## src/rtl/alu_exec_unit_if.sv

```systemverilog
// Request/result bundle for alu_exec_unit. The master issues operations and
// observes results; the slave is the execution unit itself.
interface alu_exec_unit_if;
   logic        valid_i;
   logic        ready_o;
   logic [3:0]  ALUCtrl_i;
   logic [31:0] src1_i;
   logic [31:0] src2_i;
   logic [4:0]  shamt_i;
   logic [31:0] result_o;
   logic        zero_o;
   logic        valid_o;

   modport master (
      output valid_i, ALUCtrl_i, src1_i, src2_i, shamt_i,
      input  ready_o, result_o, zero_o, valid_o
   );

   modport slave (
      input  valid_i, ALUCtrl_i, src1_i, src2_i, shamt_i,
      output ready_o, result_o, zero_o, valid_o
   );
endinterface

```

## src/rtl/alu_exec_unit.sv

```systemverilog
// Single-issue ALU execution unit. Most operations complete in one cycle;
// multiply runs as a 32-iteration shift-and-add sequence during which new
// requests are refused.
module alu_exec_unit (
   input  logic           clk_i,
   input  logic           rst_i,
   alu_exec_unit_if.slave bus
);

   typedef enum logic {
      IDLE = 1'b0,
      MUL  = 1'b1
   } state_t;

   state_t      state_q, state_d;
   logic [31:0] mcand_q, mcand_d;
   logic [31:0] mplier_q, mplier_d;
   logic [31:0] acc_q, acc_d;
   logic [4:0]  cnt_q, cnt_d;
   logic [31:0] result_q, result_d;
   logic        zero_q, zero_d;
   logic        valid_q, valid_d;
   logic [31:0] alu_res;
   logic [31:0] partial;

   // Current shift-and-add term: multiplicand shifted into place when the
   // selected multiplier bit is set.
   assign partial = mplier_q[cnt_q] ? (mcand_q << cnt_q) : 32'd0;

   // Single-cycle datapath; multiply and unknown codes fall to zero here.
   always_comb begin
      alu_res = 32'd0;
      case (bus.ALUCtrl_i)
         4'b0000: alu_res = bus.src1_i & bus.src2_i;
         4'b0001: alu_res = bus.src1_i | bus.src2_i;
         4'b0010: alu_res = bus.src1_i + bus.src2_i;
         4'b1000: alu_res = bus.src1_i + bus.src2_i;
         4'b0110: alu_res = bus.src1_i - bus.src2_i;
         4'b0011: alu_res = bus.src1_i - bus.src2_i;
         4'b0111: alu_res = ($signed(bus.src1_i) < $signed(bus.src2_i)) ? 32'd1 : 32'd0;
         4'b0101: alu_res = (bus.src1_i < bus.src2_i) ? 32'd1 : 32'd0;
         4'b1001: alu_res = (bus.src1_i == bus.src2_i) ? 32'd1 : 32'd0;
         4'b1011: alu_res = {bus.src2_i[15:0], 16'h0000};
         4'b1110: alu_res = $signed(bus.src2_i) >>> bus.shamt_i;
         4'b1111: alu_res = $signed(bus.src2_i) >>> bus.src1_i[4:0];
         4'b1101: alu_res = bus.src2_i << bus.shamt_i;
         default: alu_res = 32'd0;
      endcase
   end

   // Next-state logic: accept in IDLE, iterate in MUL, publish on completion.
   always_comb begin
      state_d  = state_q;
      mcand_d  = mcand_q;
      mplier_d = mplier_q;
      acc_d    = acc_q;
      cnt_d    = cnt_q;
      result_d = result_q;
      zero_d   = zero_q;
      valid_d  = 1'b0;
      case (state_q)
         IDLE: begin
            if (bus.valid_i) begin
               if (bus.ALUCtrl_i == 4'b0100) begin
                  mcand_d  = bus.src1_i;
                  mplier_d = bus.src2_i;
                  acc_d    = 32'd0;
                  cnt_d    = 5'd0;
                  state_d  = MUL;
               end else begin
                  result_d = alu_res;
                  zero_d   = (alu_res == 32'd0);
                  valid_d  = 1'b1;
               end
            end
         end
         MUL: begin
            acc_d = acc_q + partial;
            cnt_d = cnt_q + 5'd1;
            if (cnt_q == 5'd31) begin
               // zero flag is derived from the final product only
               state_d  = IDLE;
               result_d = acc_d;
               zero_d   = (acc_d == 32'd0);
               valid_d  = 1'b1;
            end
         end
         default: state_d = IDLE;
      endcase
   end

   // State and datapath registers with asynchronous active-low reset.
   always_ff @(posedge clk_i or negedge rst_i) begin
      if (!rst_i) begin
         state_q  <= IDLE;
         mcand_q  <= 32'd0;
         mplier_q <= 32'd0;
         acc_q    <= 32'd0;
         cnt_q    <= 5'd0;
         result_q <= 32'd0;
         zero_q   <= 1'b1;
         valid_q  <= 1'b0;
      end else begin
         state_q  <= state_d;
         mcand_q  <= mcand_d;
         mplier_q <= mplier_d;
         acc_q    <= acc_d;
         cnt_q    <= cnt_d;
         result_q <= result_d;
         zero_q   <= zero_d;
         valid_q  <= valid_d;
      end
   end

   assign bus.ready_o  = (state_q == IDLE);
   assign bus.result_o = result_q;
   assign bus.zero_o   = zero_q;
   assign bus.valid_o  = valid_q;

endmodule

```

## src/flat_wrapper.sv

```systemverilog
// flat-port wrapper written by rule: the top's interface ports become plain ports
module alu_exec_unit_flat 
  (clk_i, rst_i, bus_valid_i, bus_ALUCtrl_i, bus_src1_i, bus_src2_i, bus_shamt_i, bus_ready_o, bus_result_o, bus_zero_o, bus_valid_o);
  alu_exec_unit_if bus_i ();
  input  logic clk_i;
  input  logic rst_i;
  input wire logic [$bits(bus_i.valid_i)-1:0] bus_valid_i;
  input wire logic [$bits(bus_i.ALUCtrl_i)-1:0] bus_ALUCtrl_i;
  input wire logic [$bits(bus_i.src1_i)-1:0] bus_src1_i;
  input wire logic [$bits(bus_i.src2_i)-1:0] bus_src2_i;
  input wire logic [$bits(bus_i.shamt_i)-1:0] bus_shamt_i;
  output wire logic [$bits(bus_i.ready_o)-1:0] bus_ready_o;
  output wire logic [$bits(bus_i.result_o)-1:0] bus_result_o;
  output wire logic [$bits(bus_i.zero_o)-1:0] bus_zero_o;
  output wire logic [$bits(bus_i.valid_o)-1:0] bus_valid_o;
  assign bus_i.valid_i = bus_valid_i;
  assign bus_i.ALUCtrl_i = bus_ALUCtrl_i;
  assign bus_i.src1_i = bus_src1_i;
  assign bus_i.src2_i = bus_src2_i;
  assign bus_i.shamt_i = bus_shamt_i;
  assign bus_ready_o = bus_i.ready_o;
  assign bus_result_o = bus_i.result_o;
  assign bus_zero_o = bus_i.zero_o;
  assign bus_valid_o = bus_i.valid_o;
  alu_exec_unit u_core (.clk_i(clk_i), .rst_i(rst_i), .bus(bus_i));
endmodule
```

## config.mk

```make
export PLATFORM = asap7
export DESIGN_NAME = alu_exec_unit_flat
export DESIGN_NICKNAME = d
export VERILOG_FILES = /design/src/rtl/alu_exec_unit_if.sv /design/src/rtl/alu_exec_unit.sv /design/src/flat_wrapper.sv
export SDC_FILE = /design/constraint.sdc
export NUM_CORES = 1
export LEC_CHECK = 0
export BUFFER_PORTS_ARGS = -buffer_cell BUFx2_ASAP7_75t_R
export CORE_ASPECT_RATIO = 0.9
export CORE_MARGIN = 1
export CORE_UTILIZATION = 30
export CORNER = BC
export DETAILED_ROUTE_END_ITERATION = 12
export SKIP_LAST_GASP = 1
export SLEW_MARGIN = 20
export SYNTH_ARGS = -nofsm -noshare
export SYNTH_HDL_FRONTEND = slang
export SYNTH_SLANG_ARGS = --single-unit
```

## constraint.sdc

```tcl
# times in ps, capacitances in fF
create_clock -name clk_i -period 850 [get_ports clk_i]
set_clock_uncertainty 5 [all_clocks]
set_input_delay 42.5 -clock clk_i [delete_from_list [all_inputs] [get_ports clk_i]]
set_output_delay 42.5 -clock clk_i [all_outputs]
set_load 1 [all_outputs]
```

==> results.sh, run 1 <==
export IMPL_min_from="bus_src1_i[21]"
export IMPL_dpl_worst_slack_ps=197
export IMPL_worst_pin_slew_ps=232
export IMPL_r2r_slack_ps=186
export IMPL_postCtsHoldBufs=7
export IMPL_whs_endpoint="u_core.mcand_q[21]"
export IMPL_crit_family="compound AO/OA/AOI/OAI gates"
export IMPL_grt_max_degree=87
export IMPL_end_kind="flop"
export IMPL_syn_avg_cell_area_um2=0.117
export IMPL_fin_cells=3154
export IMPL_timing_rr_end="u_core.bus.zero_o"
export IMPL_wl_per_cell_um=3.53
export IMPL_synth_top_area_frac=0.157
export IMPL_fin_crit_ps=664
export IMPL_worstReg2RegStart="u_core.cnt_q[1]"
export IMPL_cp_required_ps=890
export IMPL_die_area_um2=1230
export IMPL_drtIter0Drc=1084
export IMPL_cp_data_arrival_time_ps=704
export IMPL_final_common_cell="AO21x1"
export IMPL_critPathLaunch="u_core.cnt_q[1]"
export IMPL_yosys_top_cells_area="DFFASRHQNx1 (16%), AO21x1 (8.6%), OA211x2 (6.6%)"
export IMPL_worst_path_buf_inv=1
export IMPL_root_buffer="BUFx8"
export IMPL_io_pins=111
export IMPL_cts_setup_buffers=0
export IMPL_yosys_most_used_dff="DFFASRHQNx1"
export IMPL_clockBufferDepth=2
export IMPL_syn_inst=2801
export IMPL_grt_overflow=0
export IMPL_num_nets_final=2932
export IMPL_drt_wl_total_um=11100
export IMPL_powerDensity_nw_per_um2=11700
export IMPL_max_slew_margin=0.275
export IMPL_async_flop_share=1.00
export IMPL_internal_power_uw=2140
export IMPL_yosysSeqAreaShare=0.157
export IMPL_fmax_mhz=1510
export IMPL_cp_start_kind="flop"
export IMPL_drc=0
export IMPL_swShare=0.466
export IMPL_setup_ws_ps=186
export IMPL_hp_class="in -> reg"
export IMPL_worstRegToRegCells=15
export IMPL_ant_nets=0
export IMPL_finalHoldViolations=0
export IMPL_max_stage_delay_ps=101
export IMPL_dr_pass1_iters=4
export IMPL_die_h_um=33.3
export IMPL_hold_depth=2
export IMPL_grt_pass1_wl_um=15500
export IMPL_dp_cells=3114
export IMPL_rsz0062_at_grt="no"
export IMPL_slew_viol_final=0
export IMPL_rows=115
export IMPL_cts_clk_slew_worst_paths_ps=11
export IMPL_layout_common_cells="AO21x1 (322), AND2x2 (201), OA211x2 (185)"
export IMPL_cts_tree="done"
export IMPL_worst_path_most_repeated_cell="AND5x1"
export IMPL_path_cells="INVx1 -> AND2x2 -> AOI221x1 -> AO221x1 -> OA31x2 -> AO211x2 -> NOR2x1 -> AO222x2 -> AO21x1 -> AO21x2 -> XNOR2x2 -> AND4x1 -> AND5x1 -> AND5x1 -> OR3x2"
export IMPL_vias=29329
export IMPL_cap_viol_max_count=0
export IMPL_synthesis_area_um2=328
export IMPL_via_per_inst=9.30
export IMPL_p_comb_frac=0.785
export IMPL_postLayoutCoreUtil=0.318
export IMPL_design_core_area_um2=1080
export IMPL_dpl_hpwl_um=8660
export IMPL_ys_types=50
export IMPL_n_antenna_cell=0
export IMPL_cts_max_level=4
export IMPL_die_w_um=36.8
export IMPL_fillCellCount=5168
export IMPL_status="finished, final reports clean"
export IMPL_syn2layout_area_growth_pct=4.92
export IMPL_yosysTopAreaCell="DFFASRHQNx1"
export IMPL_cts_resized=0
export IMPL_grt_util_all_layers=0.104
export IMPL_drive_gt1_frac=0.394
export IMPL_clkPwrFrac=0.085
export IMPL_crit_slowest_cell="DFFASRHQNx1"
export IMPL_ir_drop_uv=5320
export IMPL_place_congestion=0.665
export IMPL_tns_ps=0
export IMPL_crit_fanout=46
export IMPL_setup_viol=0
export IMPL_fin_crit_sh=0.781
export IMPL_initial_core_util=0.303
export IMPL_crit_cells=15
export IMPL_io_buffers=110
export IMPL_clk_latency_ps=64
export IMPL_cts_sinks=136
export IMPL_leakage_uw=0.208
export IMPL_seqPwrFrac=0.130
export IMPL_ys_ff_latch=136
export IMPL_grt_pass1_vias=23714
export IMPL_p_sw_uw=1870
export IMPL_yosys_warnings=1
export IMPL_numCtsBuffers=17
export IMPL_worstSetupPathType="reg -> reg"
## worst max-delay path by stage
stage,to,slack (ps)
3_5_place_dp,u_core.bus.zero_o,197
6_report,u_core.bus.zero_o,186
2_1_floorplan,u_core.bus.zero_o,400
4_1_cts,u_core.bus.zero_o,190
3_3_place_gp,u_core.bus.zero_o,203
5_1_grt,u_core.bus.zero_o,169
## worst reg2reg max path, delay by kind of cell, from the launching register on
family                    cells  stage delay (ps)
AOI/OAI and AO/OA             7              276
DFF                           1              101
and+or+nand+nor               6              149
buffers and inverters         1               93
xor gates and xnor gates      1               23
## power by group through the flow
stage                     registers [µW]  clock network, µW  logic [µW]
after floorplan                      494                  0        2770
after global placement               525                  0        3100
after detailed placement             524                  0        3110
after CTS                            521                344        3120
after global routing                 528                353        3250
final                                522                341        3150
## routing by layer
metal | global-route usage | vias to the layer above | wire length (µm)
M7 | 0 | - | 0
M6 | 0 | 0 | 5
M5 | 0.0114 | 8 | 193
M4 | 0.0481 | 173 | 1640
M3 | 0.187 | 2290 | 4870
M2 | 0.263 | 16639 | 4420
M1 | - | 10219 | -
## state kept, by name, summed over array words and instances, names as in the netlist
name and flops:
u_core.acc_q 32, u_core.bus.result_o 32, u_core.bus.valid_o 1, u_core.bus.zero_o 1, u_core.cnt_q 5, u_core.mcand_q 32
u_core.mplier_q 32, u_core.state_q 1
## kinds of logic after synthesis
group,synth area share
flops,0.157
other cells,0.000134
compound gates,0.390
buf+inv,0.0791
fa+ha+maj,0.0323
simple gates,0.264
xor+xnor,0.0769
## area by class of cell
cell class              count  area [µm²]  area share
multi-input cells        2243         250       0.728
flip-flops and latches    136        51.6       0.150
repair buffers            136        10.5      0.0305
well taps                 288        8.40      0.0244
inverters                 183        8.02      0.0233
tie cells                 136        5.95      0.0173
clock buffers              17        5.31      0.0154
clock inverters            15        3.78      0.0110
## cells in the mapped netlist (all sizes together) (7+ instances only)
master / count
XOR2: 42
NOR2: 184
XNOR2: 115
MAJ: 76
OA211: 185
INV: 183
OA31: 15
AND4: 54
OAI21: 54
AO21: 324
AOI221: 19
OA33: 18
AOI21: 60
AND5: 15
AO211: 24
AOI22: 10
AO221: 57
OR4: 38
NAND3: 16
AO22: 25
NOR3: 14
AO31: 10
OR5: 7
DFFASRHQN: 136
AND2: 202
AO32: 17
OAI22: 12
OR3: 94
OR2: 71
BUF: 238
AOI211: 40
AND3: 84
OA21: 156
AO222: 26
NAND2: 160
OA22: 11
## metrics by stage
| step | hold slack [ps] | area [µm²] | power (µW) |
|---|---|---|---|
| after global placement | 34.0 | 334 | 3630 |
| after CTS | 0.0487 | 343 | 3980 |
| after global routing | 1.43 | 344 | 4140 |
| after detailed placement | 34.3 | 334 | 3640 |
| final | 2.08 | 344 | 4010 |
| after floorplan | 11.7 | 333 | 3270 |
Power figures use the tool's default switching activity.
==> run 2, diff against run 1 <==
--- a/config.mk
+++ b/config.mk
@@ -5,6 +5,7 @@
 export SDC_FILE = /design/constraint.sdc
 export NUM_CORES = 1
 export LEC_CHECK = 0
+export ABC_AREA = 1
 export BUFFER_PORTS_ARGS = -buffer_cell BUFx2_ASAP7_75t_R
 export CORE_ASPECT_RATIO = 0.9
 export CORE_MARGIN = 1
==> constraint.sdc (replaced) <==
# times in ps, capacitances in fF
create_clock -name clk_i -period 675 [get_ports clk_i]
set_clock_uncertainty 5 [all_clocks]
set_input_delay 33.75 -clock clk_i [delete_from_list [all_inputs] [get_ports clk_i]]
set_output_delay 33.75 -clock clk_i [all_outputs]
set_load 1 [all_outputs]
==> run 2 against run 1 <==
Wire length rose by 9.2%. Core utilization rose by 0.14 points. Non-clock buffer count rose by 41. Register-to-register slack got worse by 87 ps. Sequential share of layout area fell by 1.9 points. Largest power group unchanged.
==> results.sh, run 2 <==
export IMPL_setup_viol=0
export IMPL_via_per_inst=8.13
export IMPL_grt_max_degree=75
export IMPL_ys_ff_latch=136
export IMPL_place_congestion=0.679
export IMPL_syn_avg_cell_area_um2=0.107
export IMPL_cp_start_kind="flop"
export IMPL_die_h_um=35.5
export IMPL_vias=32188
export IMPL_synth_commonest_cells="NAND2x1 (522), INVx1 (447), AOI21x1 (419), OAI21x1 (419), NOR2x1 (414)"
export IMPL_drive_gt1_frac=0.178
export IMPL_wl_per_cell_um=3.07
export IMPL_yosysTopAreaCell="DFFASRHQNx1"
export IMPL_cap_viol_max_count=0
export IMPL_cp_data_arrival_time_ps=619
export IMPL_dr_pass1_iters=6
export IMPL_fin_crit_sh=0.853
export IMPL_postCtsHoldBufs=28
export IMPL_critPathLaunch="u_core.cnt_q[2]"
export IMPL_die_area_um2=1390
export IMPL_io_buffers=110
export IMPL_fmax_mhz=1740
export IMPL_status="finished, final reports clean"
export IMPL_worstSetupPathType="reg -> reg"
export IMPL_clockBufferDepth=2
export IMPL_ys_types=41
export IMPL_drc=0
export IMPL_crit_fanout=46
export IMPL_end_kind="flop"
export IMPL_slew_viol_final=0
export IMPL_synth_top_area_frac=0.138
export IMPL_cts_sinks=136
export IMPL_yosys_top_cells_area="DFFASRHQNx1 (14%), AOI21x1 (13%), OAI21x1 (13%)"
export IMPL_hp_class="in -> async"
export IMPL_layout_common_cells="NAND2x1 (521), INVx1 (445), OAI21x1 (419), AOI21x1 (419), NOR2x1 (414)"
export IMPL_design_core_area_um2=1230
export IMPL_powerDensity_nw_per_um2=10700
export IMPL_postLayoutCoreUtil=0.320
export IMPL_async_flop_share=1.00
export IMPL_yosys_warnings=1
export IMPL_syn_inst=3509
export IMPL_yosys_most_used_dff="DFFASRHQNx1"
export IMPL_initial_core_util=0.303
export IMPL_final_common_cell="NAND2x1"
export IMPL_clk_latency_ps=65
export IMPL_synthesis_area_um2=374
export IMPL_dpl_hpwl_um=9950
export IMPL_cts_clk_slew_worst_paths_ps=10
export IMPL_root_buffer="BUFx8"
export IMPL_m4_length_um=1570
export IMPL_n_antenna_cell=0
export IMPL_grt_overflow=0
export IMPL_cts_max_level=4
export IMPL_fin_crit_ps=576
export IMPL_grt_pass1_vias=27026
export IMPL_num_nets_final=3718
export IMPL_finalHoldViolations=0
export IMPL_cp_required_ps=718
export IMPL_grt_util_all_layers=0.103
export IMPL_wl_m2_um=4500
export IMPL_wl_m3_um=5710
export IMPL_grt_pass1_wl_um=17200
export IMPL_drtIter0Drc=675
export IMPL_drt_wl_total_um=12200
export IMPL_cts_setup_buffers=0
export IMPL_ir_drop_uv=5350
export IMPL_io_pins=111
export IMPL_r2r_slack_ps=99
export IMPL_cts_tree="done"
export IMPL_rsz0062_at_grt="no"
export IMPL_worstReg2RegStart="u_core.cnt_q[2]"
export IMPL_ant_nets=0
export IMPL_rows=123
export IMPL_worst_pin_slew_ps=257
export IMPL_syn2layout_area_growth_pct=5.39
export IMPL_cts_resized=0
export IMPL_synth_most_common_cell="NAND2x1"
export IMPL_max_slew_margin=0.198
export IMPL_numCtsBuffers=17
export IMPL_tns_ps=0
export IMPL_die_w_um=39.2
export IMPL_p_total_uw=4210
export IMPL_leakage_uw=0.224
export IMPL_fillCellCount=6023
export IMPL_yosysSeqAreaShare=0.138
run 2: cell count changes in the layout (fill, tap and decap cells not counted), moves of 65 or more:
cell | previous run | this run
AOI21x1 | 60 | 419
INVx1 | 182 | 445
MAJx2 | 76 | 11
NAND2x1 | 160 | 521
NOR2x1 | 184 | 414
OA211x2 | 185 | 10
OAI21x1 | 54 | 419
OR3x1 | 93 | 4
XNOR2x2 | 115 | 20
run 2: critical path: stages, from the launching register on:
cell,delay (ps)
DFFASRHQNx1,82
INVx2,44
BUFx6f,31
NAND2x1,48
AOI21x1,18
NOR2x1,26
NAND3x1,17
NAND2x1,21
NOR2x1,19
NAND2x1,25
NOR2x1,20
INVx1,11
NOR2x1,13
OAI21x1,19
NAND2x1,11
XOR2x2,27
NOR2x1,9
NAND2x1,12
NOR3x1,12
AOI21x1,11
AOI21x1,8
run 2: layout make-up:
class | instances | area (µm²) | area share
Clock buffer | 26 | 6.95 | 0.0176
Tie cell | 136 | 5.95 | 0.0151
Multi-Input combinational cell | 2717 | 286 | 0.726
Timing Repair Buffer | 177 | 14.0 | 0.0356
Clock inverter | 6 | 0.569 | 0.00144
Tap cell | 308 | 8.98 | 0.0228
Sequential cell | 136 | 51.6 | 0.131
Inverter | 454 | 20.0 | 0.0508
run 2: logic make-up after synthesis:
logic type,count (synthesis),share of synthesized area
and+or+nand+nor,1307,0.333
DFF,136,0.138
AOI/OAI and AO/OA,1322,0.395
other,1,0.000117
adders and majority gates,14,0.00549
xor gates and xnor gates,74,0.0317
buffers and inverters,655,0.0972
run 2: stage by stage:
stage | worst slack (ps) | std cells | cell area (µm²) | hold WS (ps)
final | 99.0 | 3960 | 394 | 4.69
after global routing | 101 | 3960 | 394 | 2.52
after CTS | 139 | 3957 | 394 | 0.215
after detailed placement | 143 | 3897 | 384 | 39.2
after global placement | 145 | 3897 | 384 | 38.6
after floorplan | 254 | 3644 | 380 | 2.96
run 2: path summary, 6_finish.rpt:
check,to,cells past startpoint
setup / recovery,u_core.bus.zero_o,20
hold reg to reg,u_core.acc_q[28],1
max in group asynchronous,u_core.bus.zero_o,6
hold / removal,u_core.cnt_q[4],4
setup reg to reg,u_core.bus.zero_o,20
min in group clk_i,u_core.mcand_q[23],3
run 2: where the power goes:
part / total, µW / internal, µW / leakage, µW / switching, µW
Combinational: 3230 / 1110 / 0.202 / 2120
Sequential: 530 / 438 / 0.0156 / 91.1
Clock: 451 / 297 / 0.00730 / 154
run 2: metal layers:
layer	GRT usage	part of all wire	vias to the layer above
M7	0	0	-
M6	0	0	0
M5	0.0228	0.031	0
M4	0.0332	0.13	181
M3	0.197	0.47	2323
M2	0.248	0.37	18035
M1	-	-	11649
==> run 3, diff against run 2 <==
==> constraint.sdc (replaced) <==
# times in ps, capacitances in fF
create_clock -name clk_i -period 480 [get_ports clk_i]
set_clock_uncertainty 5 [all_clocks]
set_input_delay 24 -clock clk_i [delete_from_list [all_inputs] [get_ports clk_i]]
set_output_delay 24 -clock clk_i [all_outputs]
set_load 1 [all_outputs]
==> run 3 against run 2 <==
The flow now finishes with violations (negative hold slack). Design area up 2.1%. Sequential share of layout area shrank 0.27 points. Via count increased by 0.31%. Largest power group unchanged. Fmax increased by 21%. Critical path depth grew 2. Sequential power increased by 40%. Setup slack got worse by 94 ps. Power is 42% higher. Critical path type unchanged. Clock power is 37% higher. Register-to-register slack lost 94 ps. Cell count is 1.9% higher.
==> results.sh, run 3 (synthesized netlist as in run 2, its figures left out) <==
export IMPL_status="finished with violations"
export IMPL_failed_checks="negative hold slack"
export IMPL_cts_resized=0
export IMPL_drive_gt1_frac=0.195
export IMPL_grt_util_all_layers=0.103
export IMPL_slew_viol_final=0
export IMPL_clkPwrFrac=0.104
export IMPL_worst_pin_slew_ps=209
export IMPL_dpl_instance_area_um2=390
export IMPL_internal_power_uw=2620
export IMPL_cts_max_level=4
export IMPL_finalHoldViolations=1
export IMPL_hold_ws_ps=-0.479
export IMPL_initial_core_util=0.303
export IMPL_rows=123
export IMPL_fin_crit_ps=475
export IMPL_hp_class="in -> async"
export IMPL_die_w_um=39.2
export IMPL_cts_sinks=136
export IMPL_numCtsBuffers=17
export IMPL_ant_nets=0
export IMPL_grt_overflow=0
export IMPL_cp_data_arrival_time_ps=520
export IMPL_clockBufferDepth=2
export IMPL_root_buffer="BUFx8"
export IMPL_setup_viol=0
export IMPL_cts_clk_slew_worst_paths_ps=10
export IMPL_worst_path_buf_inv=5
export IMPL_wl_per_cell_um=3.01
export IMPL_p_sw_uw=3360
export IMPL_tns_ps=0
export IMPL_powerDensity_nw_per_um2=14900
export IMPL_n_antenna_cell=0
export IMPL_swShare=0.561
export IMPL_max_slew_margin=0.347
export IMPL_final_common_cell="NAND2x1"
export IMPL_drtIter0Drc=625
export IMPL_dr_pass1_iters=4
export IMPL_worstSetupPathType="reg -> reg"
export IMPL_via_per_inst=8.00
export IMPL_seqPwrFrac=0.124
export IMPL_die_area_um2=1390
export IMPL_fin_crit_sh=0.990
export IMPL_path_cells="BUFx6f -> BUFx24 -> NAND2x1 -> AOI21x1 -> INVx2 -> AOI21x1 -> NAND2x1 -> BUFx3 -> INVx1 -> NAND3x1 -> NAND2x1 -> OAI21x1 -> AOI21x1 -> OAI21x1 -> XOR2x2 -> NOR2x1 -> NAND2x1 -> NOR2x1 -> NAND2x1 -> NOR3x1 -> AOI21x1 -> AOI21x1"
export IMPL_fmax_mhz=2100
export IMPL_design_core_area_um2=1230
export IMPL_layout_common_cells="NAND2x1 (521), INVx1 (445), OAI21x1 (419), AOI21x1 (419), NOR2x1 (414)"
export IMPL_crit_slowest_cell="DFFASRHQNx1"
export IMPL_io_buffers=110
export IMPL_place_congestion=0.681
export IMPL_clk_latency_ps=66
export IMPL_cp_required_ps=525
export IMPL_crit_fanout=65
export IMPL_die_h_um=35.5
export IMPL_cp_start_kind="flop"
export IMPL_num_nets_final=3795
export IMPL_syn2layout_area_growth_pct=7.58
export IMPL_vias=32288
export IMPL_dpl_worst_slack_ps=17.7
export IMPL_grt_pass1_wl_um=17300
export IMPL_cts_tree="done"
export IMPL_dpl_hpwl_um=10100
export IMPL_setup_ws_ps=4.74
export IMPL_crit_family="simple AND/OR/NAND/NOR gates"
export IMPL_end_kind="flop"
export IMPL_max_stage_delay_ps=42
export IMPL_leakage_uw=0.230
export IMPL_io_pins=111
export IMPL_fin_cells=4037
export IMPL_stdcell_area_um2=403
export IMPL_cap_viol_max_count=0
export IMPL_drc=0
export IMPL_grt_max_degree=81
export IMPL_dp_cells=3943
export IMPL_grt_pass1_vias=27047
export IMPL_rsz0062_at_grt="no"
export IMPL_drt_wl_total_um=12200
export IMPL_p_comb_frac=0.772
export IMPL_ir_drop_uv=6940
==> run 3: cell types whose count changed in the layout (fill, tap and decap cells not counted), moves of 4 or more <==
cell,change
BUFx3,+31
BUFx2,+29
BUFx8,-5
CKINVDCx5p33,+4
BUFx6f,+17
==> run 3: path summary, 6_finish.rpt <==
kind,startpoint,endpoint,slack [ps],cells after the start
max in group asynchronous,rst_i,u_core.bus.zero_o,377,4
min in group clk_i,bus_src1_i[23],u_core.mcand_q[23],6,4
setup / recovery,u_core.cnt_q[0],u_core.bus.zero_o,5,22
hold / removal,rst_i,u_core.cnt_q[1],-0.5,4
hold reg to reg,u_core.acc_q[28],u_core.acc_q[28],39,1
setup reg to reg,u_core.cnt_q[0],u_core.bus.zero_o,5,22
==> run 3: power groups by stage <==
| stage | Sequential [µW] | Clock [µW] | Combinational [µW] |
|---|---|---|---|
| finish | 741 | 620 | 4620 |
| global route | 749 | 643 | 4790 |
| CTS | 744 | 625 | 4570 |
| detailed placement | 751 | 0 | 4550 |
| global placement | 751 | 0 | 4540 |
| floorplan | 726 | 0 | 3960 |
==> run 3: per-layer routing <==
layer	track usage	routed length [µm]	vias to the layer above
M4	0.0288	1470	185
M1	-	-	11803
M2	0.250	4570	18063
M5	0.0227	368	0
M6	0	0	0
M7	0	0	-
M3	0.200	5750	2237
==> run 3: area by class of cell <==
class | count | area (µm²)
Fill cell | 6059 | 831
Multi-Input combinational cell | 2717 | 286
Sequential cell | 136 | 51.6
Timing Repair Buffer | 254 | 21.5
Inverter | 454 | 20.0
Tap cell | 308 | 8.98
Clock buffer | 21 | 6.08
Tie cell | 136 | 5.95
Clock inverter | 11 | 2.23
==> run 3: repair_timing <==
item / 4_1_cts / 5_1_grt
hold endpoints to repair: 75 / 0
endpoints found under the setup margin: 0 / 5
setup buffers: 0 / 3
hold buffers: 59 / 0
==> run 3: per-stage QoR <==
stage	utilization	power, µW
6_report	0.326	5980
3_3_place_gp	0.316	5290
4_1_cts	0.326	5930
3_5_place_dp	0.316	5300
5_1_grt	0.326	6180
2_1_floorplan	-	4690
==> run 3: worst min-delay path: cells and delay by family <==
kind     cells  cell delay, ps
buf+inv      4              64
